`src/rtl/pcs_rx_pkg.sv`:
```
// Shared types and constants for the 10GBASE-R receive path.
package pcs_rx_pkg;

  typedef enum logic [1:0] {
    IDLE   = 2'd0,
    HUNT   = 2'd1,
    LOCKED = 2'd2,
    HI_BER = 2'd3
  } rx_sync_state_t;

  localparam logic [1:0] SYNC_HDR_DATA = 2'b01;
  localparam logic [1:0] SYNC_HDR_CTRL = 2'b10;

endpackage

```
`src/rtl/rx_sync_ctrl_if.sv`:
```
// Link between block-lock FSM / gearbox and the sync controller.
interface rx_sync_ctrl_if #(
  parameter int HDR_WIDTH = 2
) ();

  logic [HDR_WIDTH-1:0] i_hdr;
  logic                 i_hdr_valid;
  logic                 i_block_lock;
  logic                 i_slip;
  logic                 o_slip;
  logic                 o_sync_restart;

  modport master (
    output i_hdr,
    output i_hdr_valid,
    output i_block_lock,
    output i_slip,
    input  o_slip,
    input  o_sync_restart
  );

  modport slave (
    input  i_hdr,
    input  i_hdr_valid,
    input  i_block_lock,
    input  i_slip,
    output o_slip,
    output o_sync_restart
  );

endinterface

```
`src/rtl/ber_monitor.sv`:
```
// Windowed invalid-header counter behind the high-BER decision.
module ber_monitor #(
  parameter int BER_WINDOW    = 19531,
  parameter int HI_BER_THRESH = 16
) (
  input  logic i_clk,
  input  logic i_reset,
  input  logic i_clear,
  input  logic i_beat,
  input  logic i_bad,
  output logic o_window_done,
  output logic o_thresh_hit
);

  localparam int WW = $clog2(BER_WINDOW);
  localparam int BW = $clog2(HI_BER_THRESH + 1);
  localparam logic [WW-1:0] WIN_LAST = WW'(BER_WINDOW - 1);
  localparam logic [BW-1:0] THR      = BW'(HI_BER_THRESH);
  localparam logic [BW-1:0] THR_M1   = BW'(HI_BER_THRESH - 1);

  logic [WW-1:0] win_q, win_d;
  logic [BW-1:0] ber_q, ber_d;

  always_comb begin
    o_window_done = i_beat && (win_q == WIN_LAST);
    // count+1 view so a bad closing beat still lands in its window
    o_thresh_hit  = (ber_q == THR) ||
                    (i_bad && (ber_q == THR_M1));
    win_d = win_q;
    ber_d = ber_q;
    if (i_clear) begin
      win_d = '0;
      ber_d = '0;
    end else if (i_beat) begin
      if (o_window_done) begin
        win_d = '0;
        ber_d = '0;
      end else begin
        win_d = win_q + 1'b1;
        if (i_bad && (ber_q != THR))
          ber_d = ber_q + 1'b1;
      end
    end
  end

  always_ff @(posedge i_clk or posedge i_reset) begin
    if (i_reset) begin
      win_q <= '0;
      ber_q <= '0;
    end else begin
      win_q <= win_d;
      ber_q <= ber_d;
    end
  end

endmodule

```
`src/rtl/rx_sync_ctrl.sv`:
```
// 66b sync controller: paces gearbox slips, restarts failed hunts,
// and tracks high-BER once locked.
module rx_sync_ctrl
  import pcs_rx_pkg::*;
#(
  parameter int HDR_WIDTH     = 2,
  parameter int SLIP_HOLDOFF  = 4,
  parameter int MAX_SLIPS     = 66,
  parameter int BER_WINDOW    = 19531,
  parameter int HI_BER_THRESH = 16
) (
  input  logic         i_clk,
  input  logic         i_reset,
  input  logic         i_enable,
  rx_sync_ctrl_if.slave bus,
  output logic         o_rx_up,
  output logic         o_hi_ber,
  output logic [1:0]   o_state,
  output logic [7:0]   o_sync_fail_cnt,
  output logic [15:0]  o_err_cnt
);

  localparam int HW = $clog2(SLIP_HOLDOFF + 1);
  localparam int AW = $clog2(MAX_SLIPS + 1);
  localparam logic [HW-1:0] HOLD_LOAD = HW'(SLIP_HOLDOFF);
  localparam logic [AW-1:0] ATT_LAST  = AW'(MAX_SLIPS - 1);

  rx_sync_state_t state_q;
  logic [HW-1:0]  hold_q;
  logic [AW-1:0]  att_q;
  logic [7:0]     fail_q;
  logic [15:0]    err_q;
  logic           slip_q;
  logic           restart_q;

  logic [HDR_WIDTH-1:0] hdr;
  logic inv, fwd, hold_dec, in_lock;
  logic ber_clear, win_done, thresh_hit;

  always_comb begin
    hdr       = bus.i_hdr;
    inv       = bus.i_hdr_valid & ~^hdr;
    fwd       = bus.i_slip && (hold_q == '0);
    hold_dec  = bus.i_hdr_valid && (hold_q != '0);
    in_lock   = (state_q == LOCKED) || (state_q == HI_BER);
    ber_clear = !in_lock || !i_enable || !bus.i_block_lock;
  end

  ber_monitor #(
    .BER_WINDOW    (BER_WINDOW),
    .HI_BER_THRESH (HI_BER_THRESH)
  ) u_ber (
    .i_clk         (i_clk),
    .i_reset       (i_reset),
    .i_clear       (ber_clear),
    .i_beat        (bus.i_hdr_valid),
    .i_bad         (inv),
    .o_window_done (win_done),
    .o_thresh_hit  (thresh_hit)
  );

  always_ff @(posedge i_clk or posedge i_reset) begin
    if (i_reset) begin
      state_q   <= IDLE;
      hold_q    <= '0;
      att_q     <= '0;
      fail_q    <= '0;
      err_q     <= '0;
      slip_q    <= 1'b0;
      restart_q <= 1'b0;
    end else if (!i_enable) begin
      state_q   <= IDLE;
      hold_q    <= '0;
      att_q     <= '0;
      fail_q    <= '0;
      err_q     <= '0;
      slip_q    <= 1'b0;
      restart_q <= 1'b0;
    end else begin
      slip_q    <= 1'b0;
      restart_q <= 1'b0;
      unique case (state_q)
        IDLE: state_q <= HUNT;
        HUNT: begin
          // lock beats a same-cycle restart
          if (bus.i_block_lock) begin
            state_q <= LOCKED;
            att_q   <= '0;
            hold_q  <= '0;
          end else if (fwd) begin
            slip_q <= 1'b1;
            hold_q <= HOLD_LOAD;
            if (att_q == ATT_LAST) begin
              att_q     <= '0;
              restart_q <= 1'b1;
              if (fail_q != '1)
                fail_q <= fail_q + 1'b1;
            end else begin
              att_q <= att_q + 1'b1;
            end
          end else if (hold_dec) begin
            hold_q <= hold_q - 1'b1;
          end
        end
        default: begin
          if (fwd) begin
            slip_q <= 1'b1;
            hold_q <= HOLD_LOAD;
          end else if (hold_dec) begin
            hold_q <= hold_q - 1'b1;
          end
          if (inv && (err_q != '1))
            err_q <= err_q + 1'b1;
          if (!bus.i_block_lock)
            state_q <= HUNT;
          else if (state_q == LOCKED) begin
            if (thresh_hit)
              state_q <= HI_BER;
          end else if (win_done && !thresh_hit) begin
            state_q <= LOCKED;
          end
        end
      endcase
    end
  end

  assign bus.o_slip         = slip_q;
  assign bus.o_sync_restart = restart_q;
  assign o_rx_up            = (state_q == LOCKED);
  assign o_hi_ber           = (state_q == HI_BER);
  assign o_state            = state_q;
  assign o_sync_fail_cnt    = fail_q;
  assign o_err_cnt          = err_q;

endmodule

```
`src/flat_wrapper.sv`:
```
// flat-port wrapper written by rule: the top's interface ports become plain ports
module rx_sync_ctrl_flat import pcs_rx_pkg::*;
#(
  parameter int HDR_WIDTH     = 2,
  parameter int SLIP_HOLDOFF  = 4,
  parameter int MAX_SLIPS     = 66,
  parameter int BER_WINDOW    = 19531,
  parameter int HI_BER_THRESH = 16
)
  (i_clk, i_reset, i_enable, o_rx_up, o_hi_ber, o_state, o_sync_fail_cnt, o_err_cnt, bus_i_hdr, bus_i_hdr_valid, bus_i_block_lock, bus_i_slip, bus_o_slip, bus_o_sync_restart);
  rx_sync_ctrl_if #(.HDR_WIDTH(HDR_WIDTH)) bus_i ();
  input  logic i_clk;
  input  logic i_reset;
  input  logic i_enable;
  output logic o_rx_up;
  output logic o_hi_ber;
  output logic [1:0] o_state;
  output logic [7:0] o_sync_fail_cnt;
  output logic [15:0] o_err_cnt;
  input wire logic [$bits(bus_i.i_hdr)-1:0] bus_i_hdr;
  input wire logic [$bits(bus_i.i_hdr_valid)-1:0] bus_i_hdr_valid;
  input wire logic [$bits(bus_i.i_block_lock)-1:0] bus_i_block_lock;
  input wire logic [$bits(bus_i.i_slip)-1:0] bus_i_slip;
  output wire logic [$bits(bus_i.o_slip)-1:0] bus_o_slip;
  output wire logic [$bits(bus_i.o_sync_restart)-1:0] bus_o_sync_restart;
  assign bus_i.i_hdr = bus_i_hdr;
  assign bus_i.i_hdr_valid = bus_i_hdr_valid;
  assign bus_i.i_block_lock = bus_i_block_lock;
  assign bus_i.i_slip = bus_i_slip;
  assign bus_o_slip = bus_i.o_slip;
  assign bus_o_sync_restart = bus_i.o_sync_restart;
  rx_sync_ctrl #(.HDR_WIDTH(HDR_WIDTH), .SLIP_HOLDOFF(SLIP_HOLDOFF), .MAX_SLIPS(MAX_SLIPS), .BER_WINDOW(BER_WINDOW), .HI_BER_THRESH(HI_BER_THRESH)) u_core (.i_clk(i_clk), .i_reset(i_reset), .i_enable(i_enable), .bus(bus_i), .o_rx_up(o_rx_up), .o_hi_ber(o_hi_ber), .o_state(o_state), .o_sync_fail_cnt(o_sync_fail_cnt), .o_err_cnt(o_err_cnt));
endmodule
```
`config.mk`:
```
export PLATFORM = ihp-sg13g2
export DESIGN_NAME = rx_sync_ctrl_flat
export DESIGN_NICKNAME = d
export VERILOG_FILES = /design/src/rtl/pcs_rx_pkg.sv /design/src/rtl/rx_sync_ctrl_if.sv /design/src/rtl/ber_monitor.sv /design/src/rtl/rx_sync_ctrl.sv /design/src/flat_wrapper.sv
export SDC_FILE = /design/constraint.sdc
export NUM_CORES = 1
export LEC_CHECK = 0
export CAP_MARGIN = 10
export CORE_ASPECT_RATIO = 0.6
export CORE_MARGIN = 22
export CORE_UTILIZATION = 55
export CTS_BUF_LIST = sg13g2_buf_2 sg13g2_buf_4 sg13g2_buf_8
export DETAILED_ROUTE_END_ITERATION = 10
export DONT_BUFFER_PORTS = 1
export GPL_TIMING_DRIVEN = 0
export PLACE_DENSITY_LB_ADDON = 0.25
export SETUP_SLACK_MARGIN = 0.5
export SKIP_LAST_GASP = 1
export SYNTH_ARGS = -nofsm -noshare
export SYNTH_HDL_FRONTEND = slang
export SYNTH_HIERARCHICAL = 1
export SYNTH_SLANG_ARGS = --single-unit
```
`constraint.sdc`:
```
create_clock -name i_clk -period 1.4 [get_ports i_clk]
set_input_delay 0.07 -clock i_clk [delete_from_list [all_inputs] [get_ports i_clk]]
set_output_delay 0.07 -clock i_clk [all_outputs]
set_load 0.05 [all_outputs]
```
==> run_results.csv, run 1 <==
group,metric,value,unit
logic_synthesis,syn_area_per_cell,16.1,um^2
sta,min_period_over_period,0.945,
worst_setup_path,cp_max_fo,4,
placed_design,dp_hpwl,7800,um
clock_tree,clock_sinks,58,
grt,grt_first_pass_wirelength,18500,um
logic_synthesis,ys_warn_count,5,
final_layout,final_cells,470,
placed_design,place_inst,377,
worst_setup_path,end_kind,"register",
sta,drv_fanout,1,
status,status,"finished with violations",
worst_setup_path,critical_path_class,"register to register",
final_layout,mostFrequentLayoutCell,"buf_1",
grt,overflow,0,
clock_tree,htreeDepth,4,
sta,finalHoldViolations,0,
power,clockPowerShare,0.381,
worst_setup_path,rr_endpoint,"u_core/o_err_cnt[10]",
grt,grt_pass1_vias,2851,
sta,fin_ws,0.0767,ns
final_layout,drive_above_1_share,0.343,
power,power_frac_comb,0.044,
worst_setup_path,reg2reg_depth,8,
floorplan,core,10000,um^2
power,power.switching,0.642,mW
sta,rsz0062_at_grt,"yes",
drt,via_count,3107,
power,power_density,523,nW/um^2
clock_tree,clk_latency,0.33,ns
floorplan,well_tap_count,0,
drt,wl_metal4,670,um
sta,worstMarginPinSlew,0.333,ns
logic_synthesis,syn_inst,360,
power,peakVddDrop,12.3,mV
placed_design,place_ws,-0.240,ns
worst_setup_path,r2r_setup_slack,0.08,ns
power,finalPower,3.97,mW
power,switching_share,0.162,
worst_setup_path,required,1.61,ns
drt,drt_iter0_markers,168,
clock_tree,clk_pin_slew,0.03,ns
sta,slew_headroom,0.867,
flow_run,cap_viol_max_count,0,
final_layout,final_cell_mix,"buf_1 (47), dfrbpq_2 (34), nor2_1 (32)",
final_layout,fin_nets,465,
floorplan,dieArea,21800,um^2
floorplan,start_util,0.580,
worst_hold_path,hp-class,"primary input to asynchronous set/reset pin",
floorplan,die_y,124,um
drt,drt_first_pass_iters,4,
grt,antenna_found_initial,0,
clock_tree,cts_inserted_buffers,17,
grt,track_usage,0.0748,
clock_tree,cts_tree,"done",
logic_synthesis,yosysSeqAreaShare,0.489,
final_layout,fillers,385,
sta,setup_viol,0,
sta,finalClockSkew,0.00382,ns
drt,wl_metal2,6410,um
clock_tree,clockBufferDepth,2,
final_layout,fin_area,7590,um^2
clock_tree,cts_root_buf,"buf_4",
final_layout,diodes,0,
floorplan,num_io_pins,38,
logic_synthesis,ys_ff_latch,58,
drt,ant_nets,0,
worst_setup_path,regToRegStartpoint,"u_core/o_err_cnt[9]",
drt,wl_metal3,5940,um
worst_setup_path,critPathLaunchType,"register",
floorplan,dieWidth,177,um
sta,tns,0,ns
floorplan,rows,20,
status,violations,"fanout limit",
logic_synthesis,ys_types,33,
sta,period_needed,1.32,ns
grt,grt_start_max_net_pins,17,
power,internal-power,3.33,mW
placed_design,placed_area,6070,um^2
sta,fmax,0.756,GHz
sta,drv_slew,0,
placed_design,place_congestion,0.477,
placed_design,port_buffers,0,
power,p_leak,213,nW
final_layout,area_growth,30.6,%
drt,avgRoutedWirePerCell,27.7,um
drt,drc,0,
drt,avgViaCountPerCell,6.61,
worst_setup_path,arrival,1.54,ns
power,seqPwrFrac,0.574,
drt,totalWireLength,13000,um
logic_synthesis,synth_nets,368,
logic_synthesis,synth_area,5810,um^2
## cell usage after synthesis
library cell  number  area [um^2]
nand4_1           14          152
and2_1            10         90.7
xnor2_1           21          305
nand2b_1           7         63.5
nor4_1            10          109
nand3b_1           2         25.4
buf_1              5         36.3
nor3_1            17          154
buf_8              2         47.2
or2_1              5         45.4
and4_2             1         16.3
nand3_1           18          163
a221oi_1           2         29.0
nor2b_1           10         90.7
and3_1             6         76.2
nor4_2             5          109
nand2_1           24          174
nor2_2             1         10.9
buf_4              1         14.5
a21o_1             8          102
a22oi_1            1         10.8
buf_2              1         9.07
xor2_1             8          116
nand2b_2           1         14.5
mux2_1             2         36.3
a21oi_1           17          154
o21ai_1           22          200
or3_1              4         50.8
nor2_1            51          370
and4_1             5         72.6
inv_1             20          109
dfrbpq_1          58         2840
nor2b_2            1         12.7
## routing by layer
layer / up-vias / share of wire / global-route usage
Metal2: 1461 / 0.49 / 0.177
Metal4: 0 / 0.051 / 0.00103
Metal3: 142 / 0.46 / 0.127
Metal1: 1504 / - / -
Metal5: - / 0 / 0
## worst max path at each step
stage	cells past startpoint	slack [ns]	end	from
after floorplan	5	0.19	u_core/o_err_cnt[14]	u_core/o_err_cnt[9]
after global placement	5	0.09	u_core/u_ber/ber_q[3]	u_core/o_state[1]
after detailed placement	9	-0.24	u_core/u_ber/ber_q[3]	i_enable
after CTS	6	0.15	u_core/o_err_cnt[13]	u_core/o_err_cnt[7]
after global routing	6	0.03	u_core/o_err_cnt[13]	u_core/o_err_cnt[9]
final	8	0.08	u_core/o_err_cnt[10]	u_core/o_err_cnt[9]
## power groups by stage
stage	Sequential [mW]	Clock [mW]	Combinational [mW]
3_3_place_gp	2.30	0	0.106
4_1_cts	2.28	1.53	0.145
2_1_floorplan	2.29	0	0.0854
3_5_place_dp	2.30	0	0.118
5_1_grt	2.28	1.60	0.189
6_report	2.28	1.51	0.176
## flip-flops by register name (all words and copies together), names as in the netlist
| register | flops |
|---|---|
| u_core/u_ber/win_q | 15 |
| u_core/bus.o_slip | 1 |
| u_core/bus.o_sync_restart | 1 |
| u_core/o_state | 2 |
| u_core/o_sync_fail_cnt | 8 |
| u_core/o_err_cnt | 16 |
| u_core/att_q | 7 |
| u_core/u_ber/ber_q | 5 |
| u_core/hold_q | 3 |
## critical path, cell delays in order (launching register included)
cell,delay [ns]
dfrbpq_2,0.27
and4_2,0.23
buf_1,0.09
buf_8,0.07
nand4_1,0.19
buf_1,0.14
nand4_1,0.06
xor2_1,0.11
nor2_1,0.04
## repair_timing
action,CTS,global route
resized for setup,51,45
hold buffers,3,0
pin swaps,36,26
hold endpoints to repair,11,0
setup buffers,37,21
setup endpoints to repair,58,59
## layout make-up
class	count	area (um^2)	area share
buffer	9	142	0.0187
clock buffer	26	474	0.0624
clock inverter	6	32.7	0.00430
inverter	20	111	0.0146
multi-input combinational	273	3020	0.398
sequential	58	2900	0.383
timing repair buffer	78	907	0.120
## logic make-up after synthesis
logic type	Yosys count	synth area share
multiplexers	2	0.00624
AND/OR/NAND/NOR	192	0.310
XOR/XNOR	29	0.0724
flip-flops	58	0.489
AO/OA/AOI/OAI	50	0.0852
buffers and inverters	29	0.0372
## metrics by stage
stage	util	hold WS, ns
2_1_floorplan	-	0.198
3_3_place_gp	0.593	0.219
3_5_place_dp	0.606	0.218
4_1_cts	0.717	0.0378
5_1_grt	0.758	0.0530
6_report	0.758	0.0515
Note: power is estimated with default switching activity, not from simulation.
==> run 2: changes to the inputs <==
==> constraint.sdc (replaced) <==
create_clock -name i_clk -period 1.2 [get_ports i_clk]
set_input_delay 0.06 -clock i_clk [delete_from_list [all_inputs] [get_ports i_clk]]
set_output_delay 0.06 -clock i_clk [all_outputs]
set_load 0.05 [all_outputs]
==> run_results.csv, run 2 (synthesis results as in run 1) <==
group,metric,value,unit
sta,tns,-1.30,ns
final_layout,final_cell_mix,"buf_1 (58), dfrbpq_2 (40), buf_8 (33)",
worst_hold_path,hold_depth,3,
placed_design,place_ws,-0.427,ns
floorplan,die_y,124,um
final_layout,drive_above_1_share,0.339,
grt,track_usage,0.0797,
final_layout,fin_area,7730,um^2
sta,min_period_over_period,1.11,
clock_tree,htreeDepth,4,
clock_tree,clk_latency,0.34,ns
floorplan,dieWidth,177,um
sta,drv_slew,0,
drt,drc,0,
final_layout,mostFrequentLayoutCell,"buf_1",
grt,overflow,0,
drt,wl_metal3,6370,um
drt,avgRoutedWirePerCell,30.2,um
worst_setup_path,reg2reg_depth,7,
drt,totalWireLength,14500,um
clock_tree,cts_tree,"done",
flow_run,cap_viol_max_count,0,
final_layout,diodes,0,
worst_setup_path,r2r_setup_slack,-0.13,ns
final_layout,largest_reg_flops,16,
sta,worstMarginPinSlew,0.316,ns
drt,ant_nets,0,
floorplan,rows,20,
power,p_leak,209,nW
placed_design,dp_hpwl,7950,um
grt,grt_first_pass_wirelength,19700,um
grt,grt_pass1_vias,3065,
sta,fin_ws,-0.127,ns
drt,via_count,3253,
drt,wl_metal4,1060,um
sta,finalClockSkew,0.00518,ns
clock_tree,clk_pin_slew,0.03,ns
worst_setup_path,critical_path_class,"register to register",
clock_tree,cts_root_buf,"buf_4",
worst_setup_path,end_kind,"register",
sta,fmax,0.754,GHz
status,violations,"hold timing, fanout limit, setup timing",
grt,grt_start_max_net_pins,17,
final_layout,fin_nets,477,
worst_setup_path,cp_max_fo,7,
worst_setup_path,arrival,1.51,ns
sta,finalHoldViolations,1,
final_layout,fillers,364,
drt,wl_metal2,7050,um
placed_design,placed_area,6130,um^2
final_layout,area_growth,33.1,%
floorplan,well_tap_count,0,
sta,slew_headroom,0.874,
sta,setup_viol,29,
floorplan,dieArea,21800,um^2
floorplan,num_io_pins,38,
clock_tree,clock_sinks,58,
final_layout,final_util,0.772,
placed_design,place_congestion,0.480,
clock_tree,clockBufferDepth,2,
sta,period_needed,1.33,ns
drt,dr.max_layer_used,"Metal5",
drt,drt_first_pass_iters,5,
power,power_density,604,nW/um^2
sta,holdWs,-0.0256,ns
floorplan,core,10000,um^2
placed_design,port_buffers,0,
status,status,"finished with violations",
floorplan,start_util,0.580,
worst_setup_path,critPathLaunchType,"register",
clock_tree,cts_inserted_buffers,17,
sta,drv_fanout,1,
worst_setup_path,required,1.38,ns
grt,antenna_found_initial,0,
drt,drt_iter0_markers,251,
power,peakVddDrop,7.06,mV
clock_tree,cts_hold_buf,3,
drt,avgViaCountPerCell,6.76,
worst_hold_path,hp-class,"primary input to register",
sta,rsz0062_at_grt,"yes",
## run 2: where the power goes
part           switching [mW]  total [mW]  internal (mW)
combinational           0.128       0.225         0.0970
sequential             0.0254        2.66           2.64
clock                   0.642        1.79           1.15
## run 2: layer usage
metal / track usage / vias up
Metal4: 0.000823 / 8
Metal1: - / 1526
Metal5: 0 / -
Metal3: 0.131 / 197
Metal2: 0.194 / 1522
## run 2: area by class of cell
class / count / area (um^2) / share of cell area
clock buffer: 25 / 464 / 0.0601
sequential: 58 / 2910 / 0.377
timing repair buffer: 90 / 1050 / 0.136
inverter: 20 / 111 / 0.0143
multi-input combinational: 273 / 3010 / 0.389
clock inverter: 6 / 32.7 / 0.00422
buffer: 9 / 156 / 0.0202
## run 2: what timing repair did
item / CTS / global route
hold endpoints to repair: 12 / 1
endpoints found under the setup margin: 71 / 86
setup buffers: 54 / 16
pin swaps: 45 / 22
gates resized for setup: 61 / 25
## run 2: worst paths after layout
check,from,to
worst max-delay path,u_core/o_state[1],u_core/o_sync_fail_cnt[4]
worst min-delay path,bus_i_slip,u_core/bus.o_slip
worst max register to register,u_core/o_state[1],u_core/o_sync_fail_cnt[4]
worst min register to register,u_core/att_q[6],u_core/att_q[6]
max in group asynchronous,i_reset,u_core/o_sync_fail_cnt[5]
min in group asynchronous,i_reset,u_core/o_err_cnt[7]
## run 2: metrics by stage
step           power, mW  instances
2_1_floorplan       2.78        360
3_3_place_gp        2.81        360
3_5_place_dp        2.82        377
4_1_cts             4.65        465
5_1_grt             4.78        481
6_report            4.67        481
## run 2: critical path, cell delays in order (launching register included)
cell	delay, ns
dfrbpq_2	0.30
nand2b_2	0.19
nor2_2	0.09
and3_1	0.16
buf_8	0.09
buf_16	0.07
nand3_1	0.09
a221oi_1	0.18
==> run 3: changes to the inputs <==
--- a/config.mk
+++ b/config.mk
@@ -14,7 +14,6 @@
 export DONT_BUFFER_PORTS = 1
 export GPL_TIMING_DRIVEN = 0
 export PLACE_DENSITY_LB_ADDON = 0.25
-export SETUP_SLACK_MARGIN = 0.5
 export SKIP_LAST_GASP = 1
 export SYNTH_ARGS = -nofsm -noshare
 export SYNTH_HDL_FRONTEND = slang
==> run_results.csv, run 3 (synthesis results as in run 1) <==
group,metric,value,unit
drt,drt_first_pass_iters,4,
worst_hold_path,hold_depth,3,
placed_design,dp_hpwl,7810,um
clock_tree,cts_tree,"done",
clock_tree,clk_latency,0.33,ns
drt,drt_iter0_markers,151,
placed_design,port_buffers,0,
worst_setup_path,critPathLaunchType,"register",
placed_design,place_inst,378,
floorplan,dieWidth,177,um
final_layout,mostFrequentLayoutCell,"nor2_1",
grt,overflow,0,
sta,finalClockSkew,0.00542,ns
grt,grt_pass1_vias,2837,
sta,drv_slew,0,
flow_run,cap_viol_max_count,0,
final_layout,fillers,486,
drt,totalWireLength,11300,um
final_layout,diodes,0,
clock_tree,clockBufferDepth,2,
final_layout,area_growth,17.7,%
power,power_density,663,nW/um^2
drt,via_count,2814,
drt,avgViaCountPerCell,6.48,
sta,finalHoldViolations,0,
sta,fmax,0.791,GHz
clock_tree,htreeDepth,4,
final_layout,drive_above_1_share,0.210,
sta,min_period_over_period,1.05,
power,peakVddDrop,5.72,mV
power,p_leak,235,nW
floorplan,rows,20,
floorplan,dieArea,21800,um^2
final_layout,largest_reg_flops,16,
clock_tree,cts_inserted_buffers,17,
floorplan,well_tap_count,0,
sta,period_needed,1.26,ns
final_layout,fin_nets,431,
worst_setup_path,slowest_delay,0.28,ns
sta,setup_viol,8,
worst_hold_path,worstHoldStart,"bus_i_block_lock",
clock_tree,cts_root_buf,"buf_4",
floorplan,die_y,124,um
floorplan,num_io_pins,38,
worst_setup_path,r2r_setup_slack,-0.06,ns
worst_hold_path,hp-class,"primary input to register",
sta,rsz0062_at_grt,"yes",
grt,grt_first_pass_wirelength,17800,um
drt,ant_nets,0,
worst_setup_path,reg2reg_depth,6,
status,violations,"fanout limit, setup timing",
worst_setup_path,rr_endpoint,"u_core/o_err_cnt[15]",
worst_setup_path,regToRegStartpoint,"u_core/o_err_cnt[8]",
floorplan,core,10000,um^2
worst_setup_path,end_kind,"register",
drt,avgRoutedWirePerCell,26.1,um
sta,slew_headroom,0.865,
status,status,"finished with violations",
worst_setup_path,cp_max_fo,4,
clock_tree,clock_sinks,58,
worst_hold_path,hold_path_end,"u_core/o_sync_fail_cnt[4]",
floorplan,start_util,0.580,
drt,drc,0,
final_layout,seq_area,2880,um^2
sta,drv_fanout,1,
worst_setup_path,required,1.40,ns
worst_setup_path,cp_cell_sequence,"and4_2 > nand3_1 > nor4_2 > buf_2 > a21oi_2 > nor2_1",
final_layout,final_cells,434,
worst_setup_path,cpMaxStageDelayCell,"dfrbpq_2",
grt,grt_start_max_net_pins,17,
grt,antenna_found_initial,0,
sta,fin_ws,-0.0647,ns
final_layout,multi_input_area,2840,um^2
sta,worstMarginPinSlew,0.339,ns
final_layout,final_cell_mix,"nor2_1 (47), dfrbpq_1 (34), buf_1 (32)",
grt,track_usage,0.0713,
power,finalPower,4.54,mW
worst_setup_path,arrival,1.47,ns
clock_tree,clk_pin_slew,0.03,ns
worst_setup_path,critical_path_class,"register to register",
placed_design,place_congestion,0.484,
## run 3: area by class of cell
| cell class | instances | area share |
|---|---|---|
| clock inverter | 6 | 0.00477 |
| inverter | 20 | 0.0159 |
| buffer | 8 | 0.0143 |
| sequential | 58 | 0.422 |
| timing repair buffer | 45 | 0.0613 |
| clock buffer | 24 | 0.0666 |
| multi-input combinational | 273 | 0.415 |
## run 3: routing by layer
layer | wire length (um) | track usage
Metal3 | 5410 | 0.125
Metal5 | 0 | 0
Metal4 | 297 | 0.000617
Metal2 | 5640 | 0.163
## run 3: report_power, final
| part | internal [mW] | switching (mW) |
|---|---|---|
| clock | 1.13 | 0.593 |
| combinational | 0.0555 | 0.103 |
| sequential | 2.63 | 0.0231 |
## run 3: worst max-delay path: cells and delay by family (launching register included)
| kind | cells | cell delay [ns] |
|---|---|---|
| buf+inv | 1 | 0.14 |
| simple gates | 4 | 0.67 |
| flops | 1 | 0.28 |
| compound gates | 1 | 0.06 |
## run 3: repair_timing
item / 4_1_cts / 5_1_grt
hold buffers: 4 / 0
pin swaps: 14 / 14
endpoints found under the setup margin: 33 / 41
endpoints found under the hold margin: 13 / 0
gates cloned: 0 / 0
resized for setup: 13 / 27
setup buffers: 16 / 7
## run 3: through the flow
step | hold slack (ns) | worst slack [ns] | utilization | instance area [um^2] | TNS [ns]
after global routing | 0.0134 | -0.157 | 0.683 | 6840 | -1.32
final | 0.0165 | -0.0647 | 0.683 | 6840 | -0.323
after floorplan | 0.188 | -0.0183 | - | 5830 | -0.0183
after detailed placement | 0.211 | -0.446 | 0.595 | 5960 | -7.42
after global placement | 0.208 | -0.236 | 0.582 | 5830 | -2.81
after CTS | 0.0203 | -0.0481 | 0.667 | 6680 | -0.165
## run 3: how the worst max path moves through the flow
stage                                   start                    end  slack, ns  cells past startpoint
after floorplan           u_core/o_err_cnt[9]   u_core/o_err_cnt[14]      -0.02                      5
after global placement               i_enable  u_core/u_ber/ber_q[4]      -0.24                      7
after detailed placement             i_enable  u_core/u_ber/ber_q[4]      -0.45                      9
after CTS                   u_core/o_state[1]                o_rx_up      -0.05                      2
after global routing      u_core/o_err_cnt[9]   u_core/o_err_cnt[15]      -0.16                      6
final                     u_core/o_err_cnt[8]   u_core/o_err_cnt[15]      -0.06                      6
